`src/rtl/param_updown_counter_pkg.sv`:
```
// Shared mode constants, edge-action encoding and width helpers for the
// parametrised up/down counter.
`default_nettype none

package param_updown_counter_pkg;

  localparam int CNT_WRAP = 0;
  localparam int CNT_SAT  = 1;

  // What the count register does at the next edge, after Clr has been excluded.
  typedef enum logic [1:0] {
    ACT_IDLE = 2'd0,
    ACT_LOAD = 2'd1,
    ACT_STEP = 2'd2
  } cnt_action_e;

  function automatic int clog2(input int value);
    int result;
    result = 0;
    for (int v = value - 1; v > 0; v = v >> 1) begin
      result++;
    end
    return result;
  endfunction

  // Phase register needs at least one bit even when the prescaler is trivial.
  function automatic int phase_width(input int prescale);
    return (clog2(prescale) < 1) ? 1 : clog2(prescale);
  endfunction

endpackage

`default_nettype wire

```
`src/rtl/param_updown_counter_prescale_tick.sv`:
```
// Clock-enable prescaler: emits one tick every PRESCALE enabled cycles.
`default_nettype none

module param_updown_counter_prescale_tick
  import param_updown_counter_pkg::*;
#(
  parameter int PRESCALE = 1
) (
  input  logic Clk,
  input  logic Clr,
  input  logic En,
  input  logic Rst_phase,
  output logic tick
);

  generate
    if (PRESCALE == 1) begin : g_passthru
      logic unused_inputs;
      assign unused_inputs = ^{Clk, Clr, Rst_phase};
      assign tick = En;
    end else begin : g_phase
      localparam int PW = phase_width(PRESCALE);
      localparam logic [PW-1:0] LAST_PHASE = PW'(PRESCALE - 1);

      logic [PW-1:0] phase;

      // Phase only advances on enabled cycles, so gaps in En stretch the period.
      always_ff @(posedge Clk) begin
        if (Clr || Rst_phase) begin
          phase <= '0;
        end else if (En) begin
          phase <= (phase == LAST_PHASE) ? '0 : phase + PW'(1);
        end
      end

      assign tick = En && (phase == LAST_PHASE);
    end
  endgenerate

endmodule

`default_nettype wire

```
`src/rtl/param_updown_counter.sv`:
```
// Parametrised synchronous up/down event counter with modulus, wrap/saturate,
// parallel load, enable prescaler and terminal-count outputs for cascading.
`default_nettype none

module param_updown_counter
  import param_updown_counter_pkg::*;
#(
  parameter int WIDTH    = 3,
  parameter int MODULUS  = 8,
  parameter int SATURATE = 0,
  parameter int PRESCALE = 1
) (
  input  logic             Clk,
  input  logic             Clr,
  input  logic             En,
  input  logic             Up,
  input  logic             Load,
  input  logic [WIDTH-1:0] LoadVal,
  output logic [WIDTH-1:0] count,
  output logic             Tc,
  output logic             AtTerm
);

  generate
    if (WIDTH < 1 || WIDTH > 16) begin : g_bad_width
      $fatal(1, "param_updown_counter: WIDTH=%0d outside 1..16", WIDTH);
    end
    if (MODULUS < 2 || MODULUS > (1 << WIDTH)) begin : g_bad_modulus
      $fatal(1, "param_updown_counter: MODULUS=%0d outside 2..2**WIDTH", MODULUS);
    end
    if (PRESCALE < 1 || PRESCALE > 256) begin : g_bad_prescale
      $fatal(1, "param_updown_counter: PRESCALE=%0d outside 1..256", PRESCALE);
    end
    if (SATURATE != CNT_WRAP && SATURATE != CNT_SAT) begin : g_bad_mode
      $fatal(1, "param_updown_counter: SATURATE=%0d must be 0 or 1", SATURATE);
    end
  endgenerate

  localparam logic [WIDTH-1:0] MAX_CNT = WIDTH'(MODULUS - 1);

  logic             tick;
  logic             at_term;
  logic [WIDTH-1:0] load_clamped;
  logic [WIDTH-1:0] count_next;
  logic             tc_next;
  cnt_action_e      action;

  // Load restarts the prescaler phase; any tick in the load cycle is discarded.
  param_updown_counter_prescale_tick #(
    .PRESCALE (PRESCALE)
  ) u_prescale (
    .Clk       (Clk),
    .Clr       (Clr),
    .En        (En),
    .Rst_phase (Load),
    .tick      (tick)
  );

  assign at_term      = Up ? (count == MAX_CNT) : (count == '0);
  assign AtTerm       = at_term;
  assign load_clamped = (LoadVal > MAX_CNT) ? MAX_CNT : LoadVal;

  always_comb begin
    action = ACT_IDLE;
    if (Load) begin
      action = ACT_LOAD;
    end else if (tick) begin
      action = ACT_STEP;
    end
  end

  // Wrap is by explicit compare so non-power-of-2 moduli never leave 0..MODULUS-1.
  always_comb begin
    count_next = count;
    tc_next    = 1'b0;
    case (action)
      ACT_LOAD: count_next = load_clamped;
      ACT_STEP: begin
        if (at_term) begin
          tc_next = 1'b1;
          if (SATURATE == CNT_WRAP) begin
            count_next = Up ? '0 : MAX_CNT;
          end
        end else begin
          count_next = Up ? count + WIDTH'(1) : count - WIDTH'(1);
        end
      end
      default: count_next = count;
    endcase
  end

  always_ff @(posedge Clk) begin
    if (Clr) begin
      count <= '0;
      Tc    <= 1'b0;
    end else begin
      count <= count_next;
      Tc    <= tc_next;
    end
  end

endmodule

`default_nettype wire

```
`config.mk`:
```
export PLATFORM = ihp-sg13g2
export DESIGN_NAME = param_updown_counter
export DESIGN_NICKNAME = d
export VERILOG_FILES = /design/src/rtl/param_updown_counter_pkg.sv /design/src/rtl/param_updown_counter_prescale_tick.sv /design/src/rtl/param_updown_counter.sv
export SDC_FILE = /design/constraint.sdc
export NUM_CORES = 1
export LEC_CHECK = 0
export BUFFER_PORTS_ARGS = -buffer_cell sg13g2_buf_2
export CAP_MARGIN = 20
export CORE_AREA = 18 18 81 84
export CTS_BUF_LIST = sg13g2_buf_8
export DETAILED_ROUTE_END_ITERATION = 12
export DIE_AREA = 0 0 99 102
export PLACE_DENSITY = 0.31
export SYNTH_ARGS = -nofsm -noshare
export SYNTH_HDL_FRONTEND = slang
export SYNTH_SLANG_ARGS = --single-unit
```
`constraint.sdc`:
```
create_clock -name Clk -period 0.8 [get_ports Clk]
set_input_delay 0.08 -clock Clk [delete_from_list [all_inputs] [get_ports Clk]]
set_output_delay 0.08 -clock Clk [all_outputs]
set_load 0.02 [all_outputs]
```
Word level (Yosys, flattened, before mapping)
Cells that the tools add are included.
{ "totals": {"regBits": 4, "input_bits": 8, "output_inout_bits": 5, "elab_cells": 19} }
{ "op_classes": {"add_sub_neg": 2, "eq_ne": 3, "n_mux": 8, "bitwise_logic": 1, "n_reduce_logical": 3} }
{ "op_table": {"columns": ["op", "n"], "rows": [
  ["$mux W3", 3],
  ["$pmux W3 S2", 1],
  ["$mux W2", 2],
  ["$add A3 B1 Y3 const B", 1],
  ["$eq A3 B3 Y1 const B", 1],
  ["$logic_not A3 Y1", 1],
  ["$sub A3 B1 Y3 const B", 1],
  ["$eq A2 B1 Y1 const B", 1],
  ["$eq A2 B2 Y1 const B", 1],
  ["$mux W1", 2],
  ["$reduce_bool A2 Y1", 1],
  ["$reduce_or A2 Y1", 1],
  ["$not A1 Y1", 1]
]} }

Longest topological paths before layout
Gate-level depths: netlist of the first run.
{ "depth": {"depth_word": 5, "depth_mapped": 4, "mapped_depth_nobuf": 4} }

Hierarchy
From an unflattened synthesis of the first run, not the netlist that was laid out.
{ "unflattened": {"hier_cells": 29, "hier_area_um2": 440.9} }
{ "modules_own_cells": {"columns": ["mod", "instances", "cells_per_inst", "area_each_um2", "seq_area_each_um2"], "rows": [
  ["param_updown_counter", 1, 28, 433.6, 196.0],
  ["param_updown_counter_prescale_tick", 1, 1, 7.3, 0.0]
]} }

Worst setup path after synthesis of the first run
No wires, ideal clock.
{ "synth_path": {"path_kind": "flip-flop to flip-flop", "startpoint": "reg count[0]", "endpoint": "reg Tc", "setup_ns": 0.120, "arrival_time_ns": 0.706, "slack_ns": -0.026, "path_stages_with_launch": 4, "n_path_buf": 0, "period_less_slack_ns": 0.826, "path_cell_list": "dfrbpq_1 > or4_1 > nand2_2 > and4_1"} }
{ "synth_via": {"elab_chain_len": 3, "elab_cells_between_ends": 4, "cone_classes": "eq/ne (1); mux (2); reduce/logical (1)"} }
{ "synth_lines": {"columns": ["item", "line", "rtl"], "rows": [
  ["start, declared", "param_updown_counter.sv:19", "output logic [WIDTH-1:0] count,"],
  ["start signal, assigned", "param_updown_counter.sv:97", "count <= count_next;"],
  ["$eq A3 B3 Y1 / $logic_not A3 Y1 (equally long branches)", "param_updown_counter.sv:59", "assign at_term = Up ? (count == MAX_CNT) : (count == '0);"],
  ["$mux W1 (*)", "param_updown_counter.sv:59", null],
  ["named net AtTerm", "param_updown_counter.sv:21", "output logic AtTerm"],
  ["$mux W1 (*)", "param_updown_counter.sv:79", "if (at_term) begin"],
  ["end signal, assigned", "param_updown_counter.sv:98", "Tc <= tc_next;"],
  ["end, declared", "param_updown_counter.sv:20", "output logic Tc,"]
]} }
Mark *: on every way through the listed nets, which the timed path passes. The rest lies on a longest branch.
A chain may end at the register's enable or synchronous reset.

Worst setup path after layout of the first run
{ "layout_path": {"startpoint": "reg count[0]", "endpoint": "out AtTerm"} }
{ "layout_via": {"elab_chain_len": 2, "elab_cells_between_ends": 3, "cone_classes": "eq/ne (1); mux (1); reduce/logical (1)"} }
{ "layout_lines": {"columns": ["item", "line"], "rows": [
  ["$eq A3 B3 Y1 / $logic_not A3 Y1 (equally long branches)", "param_updown_counter.sv:59"],
  ["$mux W1 (*)", "param_updown_counter.sv:59"],
  ["end, declared", "param_updown_counter.sv:21"]
]} }
Every way passes the cells marked *; elsewhere a longest branch is shown, timed or not.

==> results of run 1 <==
-- cells in the final DEF, fill, tap and decap left out, types with 2 or more instances in the layout --
cell,netlist,layout
buf_2,0,11
tiehi,1,4
inv_1,3,4
a21oi_1,4,4
buf_8,0,4
o21ai_1,3,3
nand2_1,3,3
dfrbpq_1,4,2
and3_1,2,2
xor2_1,2,2
dfrbpq_2,0,2
buf_1,0,2
-- per-layer routing --
layer / vias to the layer above / routed length [µm] / track usage
Metal3: 2 / 607 / 0.0386
Metal2: 101 / 473 / 0.0353
Metal4: 0 / 4 / 0
Metal5: - / 0 / 0
Metal1: 139 / - / -
-- power breakdown --
group	internal, mW	switching (mW)
clock network	0.278	0.0778
logic	0.0440	0.0445
registers	0.288	0.00833
-- area by class of cell --
| class | instances | area share |
|---|---|---|
| tie cells | 4 | 0.0431 |
| flip-flops and latches | 4 | 0.296 |
| multi-input cells | 20 | 0.318 |
| inverters | 3 | 0.0243 |
| clock inverters | 1 | 0.00809 |
| clock buffers | 3 | 0.105 |
| repair buffers | 14 | 0.205 |
-- state kept, by name, indices dropped and copies added, names as in the netlist --
register and flops:
count 3, Tc 1
-- worst register-to-register path, delay by kind of cell, from the launching register on --
| family | cells | stage delay [ns] |
|---|---|---|
| flops | 1 | 0.20 |
| simple gates | 3 | 0.42 |
-- cell families (layout without fill, tap and decap cells) --
logic type,count (synthesis),in the layout
xor+xnor,3,3
compound gates,7,7
other cells,1,4
simple gates,10,10
flops,4,4
buf+inv,3,21
-- synth_stat cells --
cell type | n | area [µm²]
a21oi_1 | 4 | 36.3
and3_1 | 2 | 25.4
and4_1 | 1 | 14.5
dfrbpq_1 | 4 | 196
inv_1 | 3 | 16.3
nand2_1 | 3 | 21.8
nand2_2 | 1 | 10.9
nand4_1 | 1 | 10.9
nor3_1 | 1 | 9.07
o21ai_1 | 3 | 27.2
or4_1 | 1 | 14.5
tiehi | 1 | 7.26
xnor2_1 | 1 | 14.5
xor2_1 | 2 | 29.0
-- how the worst min path moves through the flow --
stage	from	to	slack, ns	cells after the start
after CTS	Clr	count[1]$_SDFFE_PP0P_	0.09	2
after global placement	Clr	count[0]$_SDFFE_PP0P_	0.22	2
after global routing	Clr	count[0]$_SDFFE_PP0P_	0.1	2
after floorplan	Clr	count[0]$_SDFFE_PP0P_	0.13	1
after detailed placement	Clr	count[1]$_SDFFE_PP0P_	0.22	2
final	Clr	count[0]$_SDFFE_PP0P_	0.09	2
-- timing repair --
| action | CTS | global route |
|---|---|---|
| gates resized for setup | 0 | 1 |
| setup endpoints to repair | 0 | 3 |
| hold buffers | 0 | 0 |
| setup buffers | 0 | 1 |
-- metrics by stage --
stage | worst slack (ns) | cells | hold WS (ns) | cell area (µm²)
6_report | 0.0575 | 49 | 0.0945 | 673
5_1_grt | 0.00553 | 49 | 0.0979 | 673
4_1_cts | 0.0188 | 48 | 0.0902 | 651
3_5_place_dp | 0.0569 | 44 | 0.215 | 575
3_3_place_gp | 0.0522 | 44 | 0.216 | 575
2_1_floorplan | 0.0196 | 31 | 0.133 | 459
==> results by group, run 1 <==
Flow run
  • Max-cap check violation count: 0

Placement
  • Port Buf Inserts: 12
  • GPL Wtd Cong: 0.534

Drt
  • Starting DRC count in detailed routing: 21
  • Drt total wl: 1090 µm
  • Detailed-route wire length per cell: 22.1 µm
  • Via-to-Cell Ratio: 4.94
  • Via Count: 242
  • Routed Antenna Nets: 0
  • Pre-antenna DRT Iters: 2
  • Drc violations: 0

CTS
  • Clock latency on the worst-skew pair: 0.12 ns
  • TritonCTS clock tree: built
  • CTS root buf: buf_8
  • Clock buffer depth: 2
  • Clock buffer count from CTS: 3
  • Worst-path clk slew: 0.02 ns
  • CTS Sinks: 4
  • H-tree levels: 1

Floorplan
  • Die Span X: 99 µm
  • DIE AREA: 10100 µm²
  • # Taps: 0
  • Die height: 102 µm
  • Core area: 4010 µm²
  • Initial Utilization: 0.108
  • Rows: 17
  • # IOs: 13

Yosys
  • Post-synthesis simple-gate area fraction: 0.247
  • Average cell area after synthesis: 15.5 µm²
  • Largest family of logic cells by synthesized area: simple AND/OR/NAND/NOR gates
  • Compound-gate portion of the synthesized area: 0.146
  • XOR/XNOR share of the synthesized area: 0.100
  • Mux contribution to synthesized area: 0
  • #FFs+latches synth: 4
  • Synthesis Warnings: 1
  • Seq/Total Area, Yosys: 0.452
  • Post-Syn Instances: 28
  • Unique masters post-synth: 14
  • Area of the mapped netlist: 434 µm²

GRT
  • Initial antenna violation count: 0
  • Vias in the first global route: 278
  • Global route total overflow: 0
  • GRT Util Overall: 0.0187
  • Largest net degree at the start of global routing: 8
  • First-pass GRT wire length: 1810 µm

Setup path
  • WP data required: 0.72 ns
  • CP max stage delay: 0.21 ns
  • CP Launch Point: count[0]$_SDFFE_PP0P_
  • CP startpoint kind: flip-flop
  • Reg2Reg Depth: 3
  • CP endpoint: AtTerm
  • Critical path fanouts, max: 6
  • CP endpoint kind: primary output
  • CP cell instances: or4_1, nand2_2, buf_8
  • Flop2flop setup slack: 0.06 ns
  • WP buf/inv: 1
  • Reg2reg start: count[0]$_SDFFE_PP0P_
  • Cell count along the critical path: 3
  • CP delay by family, top: simple AND/OR/NAND/NOR gates
  • CP arrival: 0.66 ns
  • RR Endpoint: Tc$_SDFF_PP0_
  • Critical path's slowest cell: or4_1
  • Critical path class: reg2out

Final layout
  • FF/Latch Area: 200 µm²
  • Multi-input logic area: 214 µm²
  • Post-layout util: 0.168
  • Layout Nets: 58
  • N_diodes: 0
  • Layout cell share with drive strength beyond 1: 0.367
  • Layout Area Growth over Synthesis: 55.2%
  • Filler Cell Count: 306

Timing
  • Max-fanout violation count: 0
  • Fin crit share: 0.928
  • Tmin final: 0.742 ns
  • Max Slew Vio Count: 0
  • RSZ-0062 raised after global routing: false
  • Tightest Pin Transition: 0.114 ns
  • Setup-failing EPs final: 0
  • Fmax: 1350 MHz
  • Setup tns final: 0 ns
  • Slew HR: 0.955
  • Final Hold Fails: 0
  • Setup Skew: 0.000179 ns

Power and ir drop
  • Design Power: 0.741 mW
  • Peak VDD IR: 4230 µV
  • Power per cell area: 1100 nW/µm²
  • Leakage: 210 nW

Min path
  • Class of the worst hold path: in2reg

Run status
  • Status: finished clean
Note: power is estimated with default switching activity, not from simulation.
==> run 2: changes to the inputs <==
REMOVE_ABC_BUFFERS = 1   (was not set)
==> run 2 against run 1 <==
  * Critical path depth did not move
  * Count of clock-buffer cells in the layout did not move
  * Utilization shrank 0.50 points
  * Setup slack worse by 0.021 ns
  * Final area fell by 3.0%
  * Sequential share of layout area is 0.91 points higher
  * Sequential cell count did not move
  * Worst hold slack hardly changed
  * Register-to-register slack about the same
  * Combinational power shrank 11%
==> results by group, run 2 (same netlist as run 1, synthesis figures left out) <==
CTS
  • CTS root buf: buf_8
  • CTS Sinks: 4 (unchanged)
  • TritonCTS clock tree: built
  • Worst-path clk slew: 0.02 ns (about the same)
  • Clock buffer count from CTS: 3 (unchanged)
  • Setup repair bufs after CTS: 0 (unchanged)
  • Hold_buf cts: 0 (unchanged)
  • Clock latency on the worst-skew pair: 0.12 ns (about the same)
  • H-tree levels: 1 (unchanged)
  • Clock buffer depth: 2 (unchanged)

Timing
  • RSZ-0062 raised after global routing: true
  • Tightest Pin Transition: 0.117 ns (+0.00298 ns)
  • Setup tns final: 0 ns (unchanged)
  • Fin crit share: 0.955 (+0.0266)
  • Slew HR: 0.953 (-0.00119)
  • Tmin final: 0.764 ns (+0.0213 ns)
  • Final Hold Fails: 0 (unchanged)
  • Setup Skew: 0.000191 ns (+0.0000124 ns)
  • Max-fanout violation count: 0 (unchanged)
  • Fmax: 1310 MHz (-2.8%)
  • Max Slew Vio Count: 0 (unchanged)
  • Final worst-path setup slack: 0.0363 ns (-0.0213 ns)
  • Setup-failing EPs final: 0 (unchanged)

Placement
  • GPL Wtd Cong: 0.494 (-7.4%)
  • Dpl ws: 0.0238 ns (-0.0331 ns)
  • # placed instances: 44 (unchanged)
  • Port Buf Inserts: 12 (unchanged)

Power and ir drop
  • Design Power: 0.720 mW (-2.9%)
  • Sequential Power Share: 0.415 (+0.015)
  • Net switching power: 0.120 mW (-8.2%)
  • P_int: 0.600 mW (-1.7%)
  • Gate power share: 0.110 (-0.009)
  • Clock Power Share: 0.475 (-0.005)
  • Sw Ratio: 0.167 (-0.00960)
  • Leakage: 211 nW (+0.27%)
  • Peak VDD IR: 2610 µV (-38%)
  • Power per cell area: 1100 nW/µm² (about the same)

Final layout
  • Top register by number of flip-flops: count
  • Most common library cell in the layout ignoring fill and taps: buf_2
  • Non-filler cells, final: 47 (-4.1%)
  • Layout cell share with drive strength beyond 1: 0.404 (+0.0369)
  • Largest registers: count x3, Tc x1
  • Most frequent cells in the layout: 12 x buf_2, 4 x tiehi, 4 x a21oi_1
  • N_diodes: 0 (unchanged)
  • Layout Area Growth over Synthesis: 50.6%
  • Max reg flops: 3 (unchanged)
  • Layout Nets: 57 (-1.7%)

Setup path
  • Critical path class: reg2out
  • Critical path fanouts, max: 6 (unchanged)
  • CP Launch Point: count[0]$_SDFFE_PP0P_
  • CP arrival: 0.68 ns (+0.02 ns)
  • CP endpoint kind: primary output
  • Reg2reg start: count[0]$_SDFFE_PP0P_
  • Critical path's slowest cell: dfrbpq_2
  • CP max stage delay: 0.21 ns (about the same)
  • CP cell instances: or4_1, nand2_2, buf_2
  • CP startpoint kind: flip-flop
  • WP data required: 0.72 ns (about the same)

GRT
  • Largest net degree at the start of global routing: 7 (-1)
  • GRT Util Overall: 0.0170 (-0.00167)
  • Initial antenna violation count: 0 (unchanged)
  • Global route total overflow: 0 (unchanged)
  • First-pass GRT wire length: 1710 µm (-5.2%)
  • Vias in the first global route: 277 (-0.36%)

Floorplan
  • Die height: 102 µm (unchanged)
  • Initial Utilization: 0.108 (unchanged)
  • Core area: 4010 µm² (unchanged)
  • Die Span X: 99 µm (unchanged)
  • # IOs: 13 (unchanged)
  • DIE AREA: 10100 µm² (unchanged)
  • Rows: 17 (unchanged)
  • # Taps: 0 (unchanged)

Drt
  • Drc violations: 0 (unchanged)
  • Drt total wl: 1050 µm (-2.9%)
  • Via-to-Cell Ratio: 4.96 (+0.38%)
  • WL Metal4: 0 µm (-100%)
  • Detailed-route wire length per cell: 22.4 µm (+1.3%)
  • WL Metal2: 530 µm (+12%)
  • Starting DRC count in detailed routing: 21 (unchanged)
  • Via Count: 233 (-3.7%)
  • Pre-antenna DRT Iters: 2 (unchanged)
  • Routed Antenna Nets: 0 (unchanged)
  • Metal3 routed WL: 524 µm (-14%)

Min path
  • Class of the worst hold path: in2reg
  • Min-delay src: Clr

Run status
  • Status: finished clean

Flow run
  • Max-cap check violation count: 0 (unchanged)
-- run 2: cell types whose count changed in the layout (fill, tap and decap cells not counted), sizes merged --
| cell | delta |
|---|---|
| buf | -1 |
| inv | -1 |
-- run 2: worst max-delay path, delay by kind of cell (launching register included) --
| kind | cells | cell delay, ns |
|---|---|---|
| buffers and inverters | 1 | 0.10 |
| AND/OR/NAND/NOR | 2 | 0.25 |
| flip-flops | 1 | 0.21 |
-- run 2: stage by stage --
stage / hold slack, ns / area, µm² / util
final: 0.0944 / 653 / 0.163
after global routing: 0.102 / 653 / 0.163
after CTS: 0.0926 / 644 / 0.161
after detailed placement: 0.217 / 572 / 0.143
after global placement: 0.219 / 572 / 0.143
after floorplan: 0.133 / 455 / -
-- run 2: worst paths after layout --
path / to / slack (ns) / cells after the start
setup / recovery: AtTerm / 0.04 / 3
hold reg to reg: count[2]$_SDFFE_PP0P_ / 0.38 / 2
setup reg to reg: Tc$_SDFF_PP0_ / 0.07 / 3
hold / removal: count[1]$_SDFFE_PP0P_ / 0.09 / 2
-- run 2: routing by layer --
layer,track usage,vias up,share of wire
Metal4,0,0,0
Metal1,-,136,-
Metal3,0.0308,0,0.50
Metal2,0.0376,97,0.50
Metal5,0,-,0
-- run 2: cell type report --
| type | count | area, µm² |
|---|---|---|
| Fill cell | 308 | 3360 |
| Multi-Input combinational cell | 20 | 221 |
| Sequential cell | 4 | 200 |
| Timing Repair Buffer | 13 | 116 |
| Clock buffer | 3 | 70.8 |
| Tie cell | 4 | 29.0 |
| Inverter | 3 | 16.3 |
-- run 2: power by group through the flow --
stage	sequential [mW]	combinational [mW]	clock (mW)
floorplan	0.303	0.0352	0
global placement	0.298	0.0795	0
detailed placement	0.298	0.0791	0
CTS	0.298	0.0795	0.349
global route	0.301	0.0894	0.365
finish	0.299	0.0791	0.342
-- run 2: timing repair --
item,in CTS,in global routing
resized for setup,1,2
setup endpoints to repair,1,2
pin swaps,0,4
